`src/rtl/uart_regs_pkg.sv`:
```
// uart_regs_pkg: shared register map for the multi-channel UART register block.
//   - per-channel word offsets (CR/SR/TDR/RDR), global IER/ISR addresses
//   - CR reset default and the self-clearing CR bit positions
//   - chan_addr(): word address of a channel register
package uart_regs_pkg;

    typedef enum logic [1:0] {
        REG_CR  = 2'd0,
        REG_SR  = 2'd1,
        REG_TDR = 2'd2,
        REG_RDR = 2'd3
    } reg_off_e;

    localparam int unsigned CH_STRIDE  = 4;
    localparam int unsigned IER_ADDR   = 32'h40;
    localparam int unsigned ISR_ADDR   = 32'h41;
    localparam int unsigned MAX_NCH    = 16;

    localparam logic [31:0] CR_RST_DEF = 32'h0000_C000;

    // Self-clearing FIFO reset commands in CR.
    localparam int unsigned CR_TX_RESET = 4;
    localparam int unsigned CR_RX_RESET = 5;
    localparam logic [31:0] CR_SELF_CLR = (32'd1 << CR_TX_RESET) | (32'd1 << CR_RX_RESET);

    function automatic int unsigned chan_addr(input int unsigned ch, input reg_off_e off);
        return CH_STRIDE * ch + 32'(off);
    endfunction

endpackage

```
`src/rtl/uart_regs_nch_if.sv`:
```
// uart_regs_nch_if: word-addressed register bus.
//   addr/we/re/write_data : requester -> register block, one transfer per cycle
//   read_data/rvalid      : register block -> requester, 1-cycle read latency
interface uart_regs_nch_if #(
    parameter int AW = 22
) ();
    logic [AW-1:0] addr;
    logic          we;
    logic          re;
    logic [31:0]   write_data;
    logic [31:0]   read_data;
    logic          rvalid;

    modport master (
        output addr, we, re, write_data,
        input  read_data, rvalid
    );

    modport slave (
        input  addr, we, re, write_data,
        output read_data, rvalid
    );
endinterface

```
`src/rtl/uart_chan_regs.sv`:
```
// uart_chan_regs: state for one UART channel.
//   Ports: clk/rst; addr/we/re/write_data from the bus;
//   cr/tdr registered config and tx data; tx_write/rx_read/sr_read
//   combinational access strobes in the request cycle.
module uart_chan_regs
    import uart_regs_pkg::*;
#(
    parameter int          CH     = 0,
    parameter int          AW     = 22,
    parameter logic [31:0] CR_RST = CR_RST_DEF
) (
    input  logic          clk,
    input  logic          rst,
    input  logic [AW-1:0] addr,
    input  logic          we,
    input  logic          re,
    input  logic [31:0]   write_data,
    output logic [31:0]   cr,
    output logic [31:0]   tdr,
    output logic          tx_write,
    output logic          rx_read,
    output logic          sr_read
);

    logic        hit_cr, hit_sr, hit_tdr, hit_rdr;
    logic [31:0] cr_d, cr_q;
    logic [31:0] tdr_d, tdr_q;

    assign hit_cr  = (addr == AW'(chan_addr(CH, REG_CR)));
    assign hit_sr  = (addr == AW'(chan_addr(CH, REG_SR)));
    assign hit_tdr = (addr == AW'(chan_addr(CH, REG_TDR)));
    assign hit_rdr = (addr == AW'(chan_addr(CH, REG_RDR)));

    assign tx_write = we & hit_tdr;
    assign rx_read  = re & hit_rdr;
    assign sr_read  = re & hit_sr;

    // Reset-command bits drop one cycle after being seen high; a CPU write
    // in that same cycle replaces the whole word, so it wins bit for bit.
    always_comb begin
        cr_d  = cr_q & ~CR_SELF_CLR;
        tdr_d = tdr_q;
        if (we && hit_cr)  cr_d  = write_data;
        if (we && hit_tdr) tdr_d = write_data;
    end

    always_ff @(posedge clk) begin
        if (rst) begin
            cr_q  <= CR_RST;
            tdr_q <= '0;
        end else begin
            cr_q  <= cr_d;
            tdr_q <= tdr_d;
        end
    end

    assign cr  = cr_q;
    assign tdr = tdr_q;

endmodule

```
`src/rtl/uart_regs_nch.sv`:
```
// uart_regs_nch: register block for NCH UART channels.
//   Ports: clk, rst (sync, active-high); bus (slave modport: addr, we, re,
//   write_data, read_data, rvalid); cr/tdr out and sr/rdr in, channel c at
//   bits [32c+31:32c]; tx_write/rx_read/sr_read per-channel strobes;
//   irq_evt per-channel interrupt events; irq = registered |(ISR & IER).
module uart_regs_nch
    import uart_regs_pkg::*;
#(
    parameter int          NCH    = 2,
    parameter int          AW     = 22,
    parameter logic [31:0] CR_RST = CR_RST_DEF
) (
    input  logic              clk,
    input  logic              rst,
    uart_regs_nch_if.slave    bus,
    output logic [NCH*32-1:0] cr,
    output logic [NCH*32-1:0] tdr,
    input  logic [NCH*32-1:0] sr,
    input  logic [NCH*32-1:0] rdr,
    output logic [NCH-1:0]    tx_write,
    output logic [NCH-1:0]    rx_read,
    output logic [NCH-1:0]    sr_read,
    input  logic [NCH-1:0]    irq_evt,
    output logic              irq
);

    logic           hit_ier, hit_isr;
    logic [NCH-1:0] ier_d, ier_q;
    logic [NCH-1:0] isr_d, isr_q, isr_clr;
    logic           irq_d, irq_q;
    logic [31:0]    rdata_d, rdata_q;
    logic           rvalid_d, rvalid_q;

    assign hit_ier = (bus.addr == AW'(IER_ADDR));
    assign hit_isr = (bus.addr == AW'(ISR_ADDR));

    for (genvar c = 0; c < NCH; c++) begin : g_chan
        uart_chan_regs #(
            .CH     (c),
            .AW     (AW),
            .CR_RST (CR_RST)
        ) u_chan (
            .clk        (clk),
            .rst        (rst),
            .addr       (bus.addr),
            .we         (bus.we),
            .re         (bus.re),
            .write_data (bus.write_data),
            .cr         (cr[32*c +: 32]),
            .tdr        (tdr[32*c +: 32]),
            .tx_write   (tx_write[c]),
            .rx_read    (rx_read[c]),
            .sr_read    (sr_read[c])
        );
    end

    // Interrupt state: write-1-to-clear, with a same-cycle event winning.
    always_comb begin
        isr_clr = (bus.we && hit_isr) ? bus.write_data[NCH-1:0] : '0;
        isr_d   = (isr_q & ~isr_clr) | irq_evt;
        ier_d   = (bus.we && hit_ier) ? bus.write_data[NCH-1:0] : ier_q;
        irq_d   = |(isr_q & ier_q);
    end

    // Read mux samples current register state, so a read alongside a write
    // returns the pre-write value; sr/rdr are captured in the request cycle.
    always_comb begin
        rdata_d  = rdata_q;
        rvalid_d = bus.re;
        if (bus.re) begin
            rdata_d = '0;
            if (hit_ier) rdata_d = 32'(ier_q);
            if (hit_isr) rdata_d = 32'(isr_q);
            for (int c = 0; c < NCH; c++) begin
                if (bus.addr == AW'(chan_addr(c, REG_CR)))  rdata_d = cr[32*c +: 32];
                if (bus.addr == AW'(chan_addr(c, REG_SR)))  rdata_d = sr[32*c +: 32];
                if (bus.addr == AW'(chan_addr(c, REG_TDR))) rdata_d = tdr[32*c +: 32];
                if (bus.addr == AW'(chan_addr(c, REG_RDR))) rdata_d = rdr[32*c +: 32];
            end
        end
    end

    always_ff @(posedge clk) begin
        if (rst) begin
            ier_q    <= '0;
            isr_q    <= '0;
            irq_q    <= 1'b0;
            rdata_q  <= '0;
            rvalid_q <= 1'b0;
        end else begin
            ier_q    <= ier_d;
            isr_q    <= isr_d;
            irq_q    <= irq_d;
            rdata_q  <= rdata_d;
            rvalid_q <= rvalid_d;
        end
    end

    // A read answered in a reset cycle is dropped: the reset wins over the
    // pending response as well as over new requests.
    assign bus.read_data = rdata_q;
    assign bus.rvalid    = rvalid_q & ~rst;
    assign irq           = irq_q;

endmodule

```
`src/flat_wrapper.sv`:
```
// flat-port wrapper written by rule: the top's interface ports become plain ports
module uart_regs_nch_flat import uart_regs_pkg::*;
#(
    parameter int          NCH    = 2,
    parameter int          AW     = 22,
    parameter logic [31:0] CR_RST = CR_RST_DEF
)
  (clk, rst, cr, tdr, sr, rdr, tx_write, rx_read, sr_read, irq_evt, irq, bus_addr, bus_we, bus_re, bus_write_data, bus_read_data, bus_rvalid);
  uart_regs_nch_if #(.AW(AW)) bus_i ();
  input  logic clk;
  input  logic rst;
  output logic [NCH*32-1:0] cr;
  output logic [NCH*32-1:0] tdr;
  input  logic [NCH*32-1:0] sr;
  input  logic [NCH*32-1:0] rdr;
  output logic [NCH-1:0] tx_write;
  output logic [NCH-1:0] rx_read;
  output logic [NCH-1:0] sr_read;
  input  logic [NCH-1:0] irq_evt;
  output logic irq;
  input wire logic [$bits(bus_i.addr)-1:0] bus_addr;
  input wire logic [$bits(bus_i.we)-1:0] bus_we;
  input wire logic [$bits(bus_i.re)-1:0] bus_re;
  input wire logic [$bits(bus_i.write_data)-1:0] bus_write_data;
  output wire logic [$bits(bus_i.read_data)-1:0] bus_read_data;
  output wire logic [$bits(bus_i.rvalid)-1:0] bus_rvalid;
  assign bus_i.addr = bus_addr;
  assign bus_i.we = bus_we;
  assign bus_i.re = bus_re;
  assign bus_i.write_data = bus_write_data;
  assign bus_read_data = bus_i.read_data;
  assign bus_rvalid = bus_i.rvalid;
  uart_regs_nch #(.NCH(NCH), .AW(AW), .CR_RST(CR_RST)) u_core (.clk(clk), .rst(rst), .bus(bus_i), .cr(cr), .tdr(tdr), .sr(sr), .rdr(rdr), .tx_write(tx_write), .rx_read(rx_read), .sr_read(sr_read), .irq_evt(irq_evt), .irq(irq));
endmodule
```
`config.mk`:
```
export PLATFORM = asap7
export DESIGN_NAME = uart_regs_nch_flat
export DESIGN_NICKNAME = d
export VERILOG_FILES = /design/src/rtl/uart_regs_pkg.sv /design/src/rtl/uart_regs_nch_if.sv /design/src/rtl/uart_chan_regs.sv /design/src/rtl/uart_regs_nch.sv /design/src/flat_wrapper.sv
export SDC_FILE = /design/constraint.sdc
export NUM_CORES = 1
export LEC_CHECK = 0
export BUFFER_PORTS_ARGS = -buffer_cell BUFx2_ASAP7_75t_R
export CELL_PAD_IN_SITES_DETAIL_PLACEMENT = 0
export CELL_PAD_IN_SITES_GLOBAL_PLACEMENT = 2
export CORE_UTILIZATION = 35
export CORNER = BC
export DETAILED_ROUTE_END_ITERATION = 7
export GPL_TIMING_DRIVEN = 0
export HOLD_SLACK_MARGIN = 10.0
export PLACE_DENSITY = 0.86
export SYNTH_ARGS = -nofsm -noshare
export SYNTH_HDL_FRONTEND = slang
export SYNTH_HIERARCHICAL = 1
export SYNTH_MINIMUM_KEEP_SIZE = 0
export SYNTH_SLANG_ARGS = --single-unit
export TNS_END_PERCENT = 5
```
`constraint.sdc`:
```
# times in ps, capacitances in fF
create_clock -name clk -period 450 [get_ports clk]
set_input_delay 135 -clock clk [delete_from_list [all_inputs] [get_ports clk]]
set_output_delay 135 -clock clk [all_outputs]
set_load 2 [all_outputs]
```
# Word-level counts from Yosys, hierarchy flattened

Cells that the tools add are included.

Flip-flop bits (word level): 166
Input bits: 188
Output and inout port bits: 168

Equal/unequal tests: 9
Multiplexer cells: 11
Bitwise gates (word level): 14
Reduce and logical (&&, ||, !) cells: 10

Operators by type and width:

| kind                                                  | count |
|---|---|
| two-way mux 32 bit                                    | 8 |
| equality test 22 x 3 -> 1 bit (second input constant) | 4 |
| equality test 22 x 2 -> 1 bit (second input constant) | 2 |
| equality test 22 x 7 -> 1 bit (second input constant) | 2 |
| equality test 22 x 1 -> 1 bit (second input constant) | 1 |
| logical NOT 22 bit                                    | 1 |
| bitwise AND 1 bit                                     | 7 |
| logical AND 1 bit                                     | 6 |
| two-way mux 2 bit                                     | 3 |
| OR reduction 2 bit                                    | 3 |
| bitwise AND 2 bit                                     | 2 |
| NOT 1 bit                                             | 3 |
| NOT 2 bit                                             | 1 |
| OR 2 bit                                              | 1 |

# Depth between registers and ports, before layout

Gate-level depths: netlist of run 1.

Depth after elaboration: 11
Gate-level depth with buffers: 9
Mapped depth without buffers: 6

# Hierarchy

The synthesis of run 1 kept the hierarchy.

Modules (own cells, without submodules):

| module                                    | times used | cells an instance | area each (um^2) | seq. area each (um^2) |
|---|---|---|---|---|
| uart_regs_nch                             | 1          | 572               | 61.484           | 11.081 |
| uart_chan_regs at u_core.g_chan[0].u_chan | 1          | 349               | 44.615           | 18.662 |
| uart_chan_regs at u_core.g_chan[1].u_chan | 1          | 315               | 41.057           | 18.662 |

# Worst setup path after synthesis of run 1

No wires, ideal clock.

Path type: input -> output
From: in bus_addr[5]
To: out tx_write[0]
Arrival: 263.4 ps
Path slack: 51.6 ps
Stages on the path: 5
Path buffers: 1
Cells stage by stage: OR4x1 OR4x1 BUFx2 OR3x1 INVx1

Cells in the longest elaborated chain, start to end: 2

RTL lines:

| element                       | line                 | RTL |
|---|---|---|
| from (decl)                   | flat_wrapper.sv:21   | `input wire logic [$bits(bus_i.addr)-1:0] bus_addr;` |
| equality test 22 x 2 -> 1 bit | uart_chan_regs.sv:31 | `assign hit_tdr = (addr == AW'(chan_addr(CH, REG_TDR)));` |
| bitwise AND 1 bit             | uart_chan_regs.sv:34 | `assign tx_write = we & hit_tdr;` |
| to (decl)                     | flat_wrapper.sv:16   | `output logic [NCH-1:0] tx_write;` |

No other way between the ends.

# Worst setup path after layout of run 1

From: in bus_addr[4]
To: out tx_write[0]

Same word-level chain as after synthesis.

==> run summary, run 1 <==
post-DR wirelength/cell: 3.16 um
post-cts sizing count: 0
setup violators final: 0
slowest cell on the critical path: OR4x2
fin crit share: 0.988
routability congestion estimate: 0.595
Max rail drop VDD: 3110 uV
worst-case clock buffer depth: 2
Synth Instances: 1236
post-route ant nets: 0
reg2reg setup slack: 287 ps
# rows: 75
warning count from the yosys run: 35
WL M4: 561 um
Post-Syn Area: 147 um^2
sequential share of the synthesized area: 0.329
leakage power: 124 nW
Die X: 22.5 um
hold wc startpoint: u_core/g_chan[0].u_chan/cr[2]$_SDFFE_PP0P_
WP data arrival: 310 ps
1st-pass router iterations: 4
Cell Chain, Critical Path: BUFx2, OR4x1, OR4x2, BUFx2, OR3x1, INVx1, BUFx2
Critical Path Start Type: input port
most frequent cells in the layout: BUFx2 (426), INVx1 (334), DFFHQNx1 (166)
ant diodes: 0
largest net degree at the start of global routing: 17
clock sinks: 166
first-pass GRT wire length: 7800 um
XOR/XNOR Fraction of Synth Area: 0
CP max stage delay: 44 ps
DR vias/cell: 7.75
Die ar.: 506 um^2
area fraction in compound gates after synthesis: 0.334
M3 WL post-DR: 2530 um
I/O pin total: 356
CP max FO: 10
wl on M2: 2240 um
drt first-iter violations: 318
Hold Path Stages: 1
crit path time final: 445 ps
Worst Hold Class: reg -> reg
Port Buffers: 355
Worst Max-Slew Pin Slew: 55.3 ps
core area: 414 um^2
adder-cell share of the synthesized area: 0
Crit Path Category: in -> out
Clock Latency Late Sink: 65 ps
gr usage total: 0.129
Starting Density: 0.355
Max-cap violations: 0
clock root buffer: BUFx4
simple-gate share of the synthesized area: 0.162
Post-CTS Setup Inserts: 0
Hold Path Sink: u_core/g_chan[0].u_chan/cr[2]$_SDFFE_PP0P_
Avg Synthesized Cell Area: 0.119 um^2
Setup Skew: 3.89 ps
Async S/R FF share, synth: 0
commonest non-fill, non-tap cell in the layout: BUFx2
final net count: 1798
worst rel slew slack: 0.827
vias in the first global route: 12058
CTS H-tree depth: 4
worst path required time: 315 ps
Overflow after GRT: 0
Syn Nets: 1424
RSZ-0062 raised after global routing: false
Die Span Y: 22.5 um
reg2reg start: u_core/g_chan[0].u_chan/cr[0]$_SDFFE_PP0P_
post-placement cell count: 1741
Cell Count, Final, Fillers Out: 1773
Worst path most repeated cell: BUFx2
vias after detailed routing: 13736
DRT Wirelength: 5610 um
Worst R2R Path Depth: 6
Fin Setup TNS: 0 ps
run status: finished, final reports clean
CTS Hold Bufs: 0
P per Cell Area: 6680 nW/um^2
fmax: 2250 MHz
final hold viol count: 0
number of remaining DRC errors: 0
Synth Register Bits: 166
Clock transition at path regs: 12 ps
Slew Limit Fails: 0
main combinational cell family by area after synthesis: compound AO/OA/AOI/OAI gates
DP HPWL: 4480 um
TritonCTS clock tree: built
most common flop cell mapped by yosys: DFFHQNx1
Cell variety after synth: 37
share of cells above drive strength 1: 0.481
RR Endpoint: u_core/bus.read_data[0]$_SDFFE_PP0P_
CTS buffer count: 17
Crit. End Element: primary output
area grow syn2layout: 24.1%
## cells by family (layout without fill, tap and decap cells)
logic type	count (synthesis)	in the layout
compound gates	397	397
buf+inv	445	832
flops	166	166
simple gates	228	228
## Yosys cell counts, drive strengths merged (4+ instances only)
| library cell | count | area, um^2 |
|---|---|---|
| OA21 | 99 | 10.1 |
| AOI211 | 27 | 4.72 |
| INV | 334 | 14.6 |
| OA211 | 97 | 11.3 |
| OAI21 | 32 | 3.73 |
| AND2 | 8 | 0.700 |
| OA222 | 32 | 5.60 |
| AND5 | 37 | 4.32 |
| AO21 | 36 | 3.15 |
| AND4 | 9 | 0.919 |
| OR3 | 13 | 1.20 |
| NOR2 | 14 | 1.22 |
| OR2 | 8 | 0.758 |
| OR4 | 117 | 12.0 |
| NOR3 | 8 | 1.41 |
| AOI21 | 33 | 3.85 |
| AO221 | 30 | 4.67 |
| DFFHQN | 166 | 48.4 |
| NAND2 | 4 | 0.350 |
| AND3 | 7 | 0.612 |
| BUF | 111 | 11.1 |
## worst max-delay path: cells and delay by family
family	cells	cell delay, ps
buf+inv	4	64
simple gates	3	106
## worst max path at each step
stage	startpoint	end	slack, ps	cells after the start
floorplan	bus_addr[5]	tx_write[0]	52	5
global placement	bus_addr[5]	tx_write[0]	3	7
detailed placement	bus_addr[5]	tx_write[0]	3	7
CTS	bus_addr[5]	tx_write[0]	3	7
global route	bus_addr[4]	tx_write[0]	1	7
finish	bus_addr[4]	tx_write[0]	5	7
## per-layer routing
metal | share of wire | global-route usage | vias up
M7 | 0 | 0 | -
M6 | 0 | 0 | 2
M5 | 0.050 | 0.0396 | 4
M4 | 0.10 | 0.0445 | 259
M3 | 0.45 | 0.245 | 1011
M2 | 0.40 | 0.303 | 7346
M1 | - | - | 5114
## state kept, by name, summed over array words and instances, names as in the netlist
register                  count
u_core/ier_q                  2
u_core/isr_q                  2
u_core/bus.read_data         32
u_core/irq                    1
u_core/g_chan.u_chan/cr      64
u_core/g_chan.u_chan/tdr     64
u_core/rvalid_q               1
## through the flow
step | setup slack [ps] | util | hold slack, ps | power [W] | cell area (um^2)
after floorplan | 51.6 | - | 39.1 | 0.000652 | 147
after global placement | 2.57 | 0.428 | 40.4 | 0.000720 | 177
after detailed placement | 3.36 | 0.428 | 40.1 | 0.000720 | 177
after CTS | 2.51 | 0.441 | 41.0 | 0.00122 | 183
after global routing | 1.49 | 0.441 | 42.3 | 0.00125 | 183
final | 5.41 | 0.441 | 40.8 | 0.00122 | 183
## final cells by class
cell class | instances | area [um^2]
Fill cell | 2275 | 232
Clock buffer | 27 | 4.80
Timing Repair Buffer | 355 | 25.9
Clock inverter | 5 | 0.394
Sequential cell | 166 | 48.4
Multi-Input combinational cell | 625 | 73.0
Tap cell | 150 | 4.37
Inverter | 334 | 14.6
Buffer | 111 | 11.1
## power breakdown
group          internal [W]  total, W  switching, W
clock network      0.000293  0.000516      0.000223
logic             0.0000669  0.000140     0.0000726
registers          0.000562  0.000564    0.00000182
total              0.000922   0.00122      0.000297
Note: power is estimated with default switching activity, not from simulation.
==> run 2: changes to the inputs <==
--- a/config.mk
+++ b/config.mk
@@ -5,7 +5,7 @@
 export SDC_FILE = /design/constraint.sdc
 export NUM_CORES = 1
 export LEC_CHECK = 0
-export BUFFER_PORTS_ARGS = -buffer_cell BUFx2_ASAP7_75t_R
+export BUFFER_PORTS_ARGS = -buffer_cell BUFx4_ASAP7_75t_R
 export CELL_PAD_IN_SITES_DETAIL_PLACEMENT = 0
 export CELL_PAD_IN_SITES_GLOBAL_PLACEMENT = 2
 export CORE_UTILIZATION = 35
==> run summary, run 2 (synthesized netlist as in run 1, its figures left out) <==
reg2reg start: u_core/g_chan[0].u_chan/cr[1]$_SDFFE_PP0P_
worst rel slew slack: 0.818
post-DR wirelength/cell: 3.18 um
pre-CTS WS: -1.44 ps
fill count: 2273
placement-stage cell area: 188 um^2
I/O pin total: 356
Seq pwr share: 0.447
M3 WL post-DR: 2560 um
Setup Skew: 4.30 ps
clock sinks: 166
most frequent cells in the layout: BUFx4 (359), INVx1 (334), DFFHQNx1 (166)
Worst Hold Class: reg -> reg
gr usage total: 0.130
worst hold slack: 40.6 ps
final worst-path setup slack: 5.34 ps
Die Span Y: 22.5 um
CTS buffer count: 17
leakage power: 137 nW
vias after detailed routing: 13892
hold wc startpoint: u_core/g_chan[0].u_chan/cr[1]$_SDFFE_PP0P_
RR Endpoint: u_core/bus.read_data[1]$_SDFFE_PP0P_
combinational power share: 0.131
CP max FO: 10
run status: finished, final reports clean
sw frac: 0.244
largest net degree at the start of global routing: 17
Sw Pwr: 0.000307 W
DP HPWL: 4530 um
crit path time final: 445 ps
DR vias/cell: 7.83
WL M4: 537 um
Cell Count, Final, Fillers Out: 1775
area grow syn2layout: 31.6%
drt first-iter violations: 388
fin crit share: 0.988
Worst R2R Path Depth: 6
Overflow after GRT: 0
clock network fraction of total power: 0.422
DRT Wirelength: 5650 um
Crit. End Element: primary output
Die X: 22.5 um
RSZ-0062 raised after global routing: false
number of remaining DRC errors: 0
Hold Path Sink: u_core/g_chan[0].u_chan/cr[1]$_SDFFE_PP0P_
setup violators final: 0
Starting Density: 0.355
first-pass GRT wire length: 7890 um
1st-pass router iterations: 4
ant diodes: 0
TritonCTS clock tree: built
wl on M2: 2260 um
Die ar.: 506 um^2
worst path required time: 315 ps
Critical Path Start Type: input port
post-route ant nets: 0
core area: 414 um^2
Slew Limit Fails: 0
Design Area, Final: 194 um^2
routability congestion estimate: 0.591
final net count: 1800
clock root buffer: BUFx4
Port Buffers: 355
reg2reg setup slack: 286 ps
Clock Latency Late Sink: 65 ps
register area: 48.4 um^2
share of cells above drive strength 1: 0.482
P per Cell Area: 6500 nW/um^2
fmax: 2250 MHz
CTS H-tree depth: 4
area of the multi-input gates: 73.2 um^2
vias in the first global route: 12376
# rows: 75
post-placement cell count: 1741
Clock transition at path regs: 14 ps
commonest non-fill, non-tap cell in the layout: BUFx4
Hold Path Stages: 1
Max rail drop VDD: 3400 uV
Worst Max-Slew Pin Slew: 58.1 ps
final hold viol count: 0
Max-cap violations: 0
WP data arrival: 310 ps
Crit Path Category: in -> out
worst-case clock buffer depth: 2
Pwr Total: 0.00126 W
CTS Hold Bufs: 0
Pint: 0.000953 W
## run 2: changes by cell type in the layout (fill, tap and decap cells not counted), sizes merged
cell,change
CKINVDC,+1
INV,+1
## run 2: worst max-delay path: stages
cell,delay (ps)
BUFx4,17
OR4x1,38
OR3x1,38
BUFx2,29
OR3x1,25
INVx1,7
BUFx4,18
## run 2: repair_timing
action                     in CTS  in global routing
setup endpoints to repair       2                  1
pin swaps                       0                  1
setup buffers                   0                  2
resized for setup               2                  0
## run 2: layer usage
| layer | vias up | track usage | part of all wire |
|---|---|---|---|
| M7 | - | 0 | 0 |
| M6 | 0 | 0 | 0 |
| M5 | 0 | 0.0408 | 0.051 |
| M4 | 255 | 0.0456 | 0.095 |
| M3 | 1021 | 0.248 | 0.45 |
| M2 | 7499 | 0.303 | 0.40 |
| M1 | 5117 | - | - |
## run 2: worst max-delay path by stage
stage / to / slack (ps) / cells past startpoint / from
5_1_grt: tx_write[1] / 2 / 6 / bus_addr[13]
2_1_floorplan: tx_write[0] / 52 / 5 / bus_addr[5]
6_report: tx_write[0] / 5 / 7 / bus_addr[19]
3_3_place_gp: tx_write[0] / -2 / 7 / bus_addr[5]
3_5_place_dp: tx_write[1] / -1 / 6 / bus_addr[13]
4_1_cts: tx_write[0] / 1 / 7 / bus_addr[5]
## run 2: cell type report
type / count / share of cell area
repair buffers: 357 / 0.188
clock buffers: 25 / 0.0244
flip-flops and latches: 166 / 0.250
multi-input cells: 625 / 0.378
well taps: 150 / 0.0226
clock inverters: 7 / 0.00444
plain buffers: 111 / 0.0574
inverters: 334 / 0.0754
## run 2: power groups by stage
stage / Combinational, W / Clock, W / Sequential (W)
after floorplan: 0.0000706 / 0 / 0.000581
after global placement: 0.000164 / 0 / 0.000582
after detailed placement: 0.000164 / 0 / 0.000582
after CTS: 0.000165 / 0.000533 / 0.000564
after global routing: 0.000171 / 0.000551 / 0.000563
final: 0.000165 / 0.000532 / 0.000564
## run 2: through the flow
step                      utilization  setup TNS [ps]
after floorplan                     -               0
after global placement          0.453           -2.98
after detailed placement        0.453           -2.26
after CTS                       0.467               0
after global routing            0.467               0
final                           0.467               0
==> run 3: changes to the inputs <==
--- a/config.mk
+++ b/config.mk
@@ -8,15 +8,13 @@
 export BUFFER_PORTS_ARGS = -buffer_cell BUFx4_ASAP7_75t_R
 export CELL_PAD_IN_SITES_DETAIL_PLACEMENT = 0
 export CELL_PAD_IN_SITES_GLOBAL_PLACEMENT = 2
-export CORE_UTILIZATION = 35
+export CORE_UTILIZATION = 33
 export CORNER = BC
 export DETAILED_ROUTE_END_ITERATION = 7
 export GPL_TIMING_DRIVEN = 0
 export HOLD_SLACK_MARGIN = 10.0
-export PLACE_DENSITY = 0.86
+export PLACE_DENSITY = 0.85
 export SYNTH_ARGS = -nofsm -noshare
 export SYNTH_HDL_FRONTEND = slang
-export SYNTH_HIERARCHICAL = 1
-export SYNTH_MINIMUM_KEEP_SIZE = 0
 export SYNTH_SLANG_ARGS = --single-unit
 export TNS_END_PERCENT = 5
==> run summary, run 3 <==
run status: finished, final reports clean
Overflow after GRT: 0
post-DR wirelength/cell: 3.31 um
Synth Register Bits: 166
post-placement cell count: 1564
top post-synthesis cells by area: DFFHQNx1 (38%), OA211x2 (11%), AO21x1 (11%), INVx1 (5.9%), AO32x1 (5.7%)
Clock transition at path regs: 13 ps
reg2reg setup slack: 316 ps
Worst path most repeated cell: BUFx4
largest net degree at the start of global routing: 20
setup violators final: 0
clock sinks: 166
most frequent cells in the layout: BUFx4 (354), INVx1 (173), DFFHQNx1 (166)
Die X: 21.7 um
Seq pwr share: 0.446
fin crit share: 0.998
CP endpoint: sr_read[1]
worst path required time: 315 ps
fmax: 2230 MHz
clock network fraction of total power: 0.470
Max rail drop VDD: 2870 uV
vias after detailed routing: 12598
CP max FO: 13
Die ar.: 470 um^2
core area: 382 um^2
post-route ant nets: 0
Levels on crit path: 7
number of remaining DRC errors: 0
Port Buffers: 354
Clock Latency Late Sink: 66 ps
RSZ-0062 raised after global routing: true
CP bufs+invs: 3
TritonCTS clock tree: built
# rows: 72
area leader, netlist: DFFHQNx1
final hold viol count: 0
area grow syn2layout: 36.9%
share of the synthesized area in the top cell type: 0.378
first-pass GRT wire length: 7420 um
gr usage total: 0.132
slowest cell on the critical path: AND4x2
crit path from: bus_addr[9]
Crit. End Element: primary output
top cells by count, synth: INVx1 (173), DFFHQNx1 (166), AO21x1 (162), OA211x2 (122), BUFx2 (82)
Async S/R FF share, synth: 0
drt first-iter violations: 334
WP data arrival: 314 ps
commonest non-fill, non-tap cell in the layout: BUFx4
Cell Count, Final, Fillers Out: 1597
Worst Hold Class: reg -> reg
crit path time final: 449 ps
share of cells above drive strength 1: 0.447
Setup Skew: 4.10 ps
CTS buffer count: 17
DP HPWL: 4100 um
routability congestion estimate: 0.571
Post-Syn Area: 128 um^2
Critical Path Start Type: input port
Pint: 0.000981 W
CP max stage delay: 46 ps
Worst R2R Path Depth: 5
Syn Nets: 1254
Slew Limit Fails: 0
fill count: 2098
1st-pass router iterations: 4
sw frac: 0.215
Avg Synthesized Cell Area: 0.120 um^2
vias in the first global route: 11305
DRT Wirelength: 5290 um
leakage power: 134 nW
Fin Setup TNS: 0 ps
I/O pin total: 356
Starting Density: 0.335
Synth Instances: 1066
Sw Pwr: 0.000269 W
combinational power share: 0.085
Max-cap violations: 0
Cell variety after synth: 28
RR Endpoint: u_core.bus.read_data[27]$_SDFFE_PP0P_
Crit Path Category: in -> out
Top delay family on crit path: simple AND/OR/NAND/NOR gates
Die Span Y: 21.7 um
worst hold slack: 47.5 ps
reg2reg start: u_core.g_chan[0].u_chan.cr[27]$_SDFFE_PP0P_
ant diodes: 0
most common flop cell mapped by yosys: DFFHQNx1
P per Cell Area: 7140 nW/um^2
Cell Chain, Critical Path: BUFx4, OR4x2, NOR3x1, AND4x2, AND2x2, BUFx2, BUFx4
most common cell in the synthesized netlist: INVx1
worst rel slew slack: 0.813
sequential share of the synthesized area: 0.378
warning count from the yosys run: 1
CTS H-tree depth: 4
clock root buffer: BUFx4
DR vias/cell: 7.89
final net count: 1628
Worst Max-Slew Pin Slew: 59.9 ps
worst-case clock buffer depth: 2
## run 3: cell types whose count changed after synthesis, sizes merged, moves of 61 or more
cell,delta
INV,-161
NAND2,+61
AO32,+62
OA21,-97
OR4,-109
AO21,+126
## run 3: kinds of logic after synthesis
kind of cell,count (synthesis),synth area share
flip-flops,166,0.378
AND/OR/NAND/NOR,231,0.173
buffers and inverters,286,0.129
AO/OA/AOI/OAI,383,0.319
## run 3: power by group through the flow
stage	registers [W]	clock network, W	logic, W
global route	0.000557	0.000608	0.000110
CTS	0.000558	0.000589	0.000106
global placement	0.000576	0	0.000104
detailed placement	0.000576	0	0.000104
finish	0.000557	0.000587	0.000106
floorplan	0.000576	0	0.0000283
## run 3: tightest hold or removal path: cells and delay by family, from the launching register on
kind,cells,cell delay [ps]
and+or+nand+nor,1,7
DFF,1,39
AOI/OAI and AO/OA,1,17
## run 3: layout make-up
type | instances | area, um^2 | area share
plain buffers | 108 | 8.76 | 0.0500
clock buffers | 30 | 5.95 | 0.0340
clock inverters | 2 | 0.146 | 0.000833
inverters | 173 | 7.57 | 0.0432
multi-input cells | 614 | 63.4 | 0.362
flip-flops and latches | 166 | 48.4 | 0.276
well taps | 144 | 4.20 | 0.0240
repair buffers | 360 | 36.7 | 0.209
## run 3: per-stage QoR
step / total power [W] / util / setup slack [ps] / cell area, um^2
finish: 0.00125 / 0.458 / 0.754 / 175
global route: 0.00127 / 0.458 / -2.01 / 175
CTS: 0.00125 / 0.458 / -0.409 / 175
detailed placement: 0.000680 / 0.440 / -52.2 / 168
global placement: 0.000680 / 0.440 / -50.9 / 168
floorplan: 0.000604 / - / 14.6 / 128
## run 3: routing by layer
metal / track usage / vias to the layer above / wire length, um
M7: 0 / - / 0
M5: 0.0523 / 2 / 301
M2: 0.305 / 6850 / 2120
M4: 0.0453 / 244 / 518
M1: - / 4568 / -
M3: 0.245 / 934 / 2350
M6: 0 / 0 / 0
## run 3: how the worst min path moves through the flow
| stage | start | to | slack [ps] | cells past startpoint |
|---|---|---|---|---|
| finish | u_core.g_chan[1].u_chan.tdr[30]$_SDFFE_PP0P_ | u_core.bus.read_data[30]$_SDFFE_PP0P_ | 47 | 2 |
| global route | u_core.g_chan[1].u_chan.tdr[30]$_SDFFE_PP0P_ | u_core.bus.read_data[30]$_SDFFE_PP0P_ | 49 | 2 |
| CTS | u_core.g_chan[1].u_chan.tdr[30]$_SDFFE_PP0P_ | u_core.bus.read_data[30]$_SDFFE_PP0P_ | 48 | 2 |
| detailed placement | u_core.g_chan[0].u_chan.cr[14]$_SDFFE_PP1P_ | u_core.g_chan[0].u_chan.cr[14]$_SDFFE_PP1P_ | 48 | 2 |
| global placement | u_core.g_chan[0].u_chan.cr[14]$_SDFFE_PP1P_ | u_core.g_chan[0].u_chan.cr[14]$_SDFFE_PP1P_ | 48 | 2 |
| floorplan | u_core.g_chan[0].u_chan.cr[14]$_SDFFE_PP1P_ | u_core.g_chan[0].u_chan.cr[14]$_SDFFE_PP1P_ | 47 | 2 |
## run 3: repair_timing
action	4_1_cts	5_1_grt
setup buffers	6	0
cloned	0	0
gates resized for setup	11	5
pin swaps	7	6
hold buffers	0	0
setup endpoints to repair	6	6
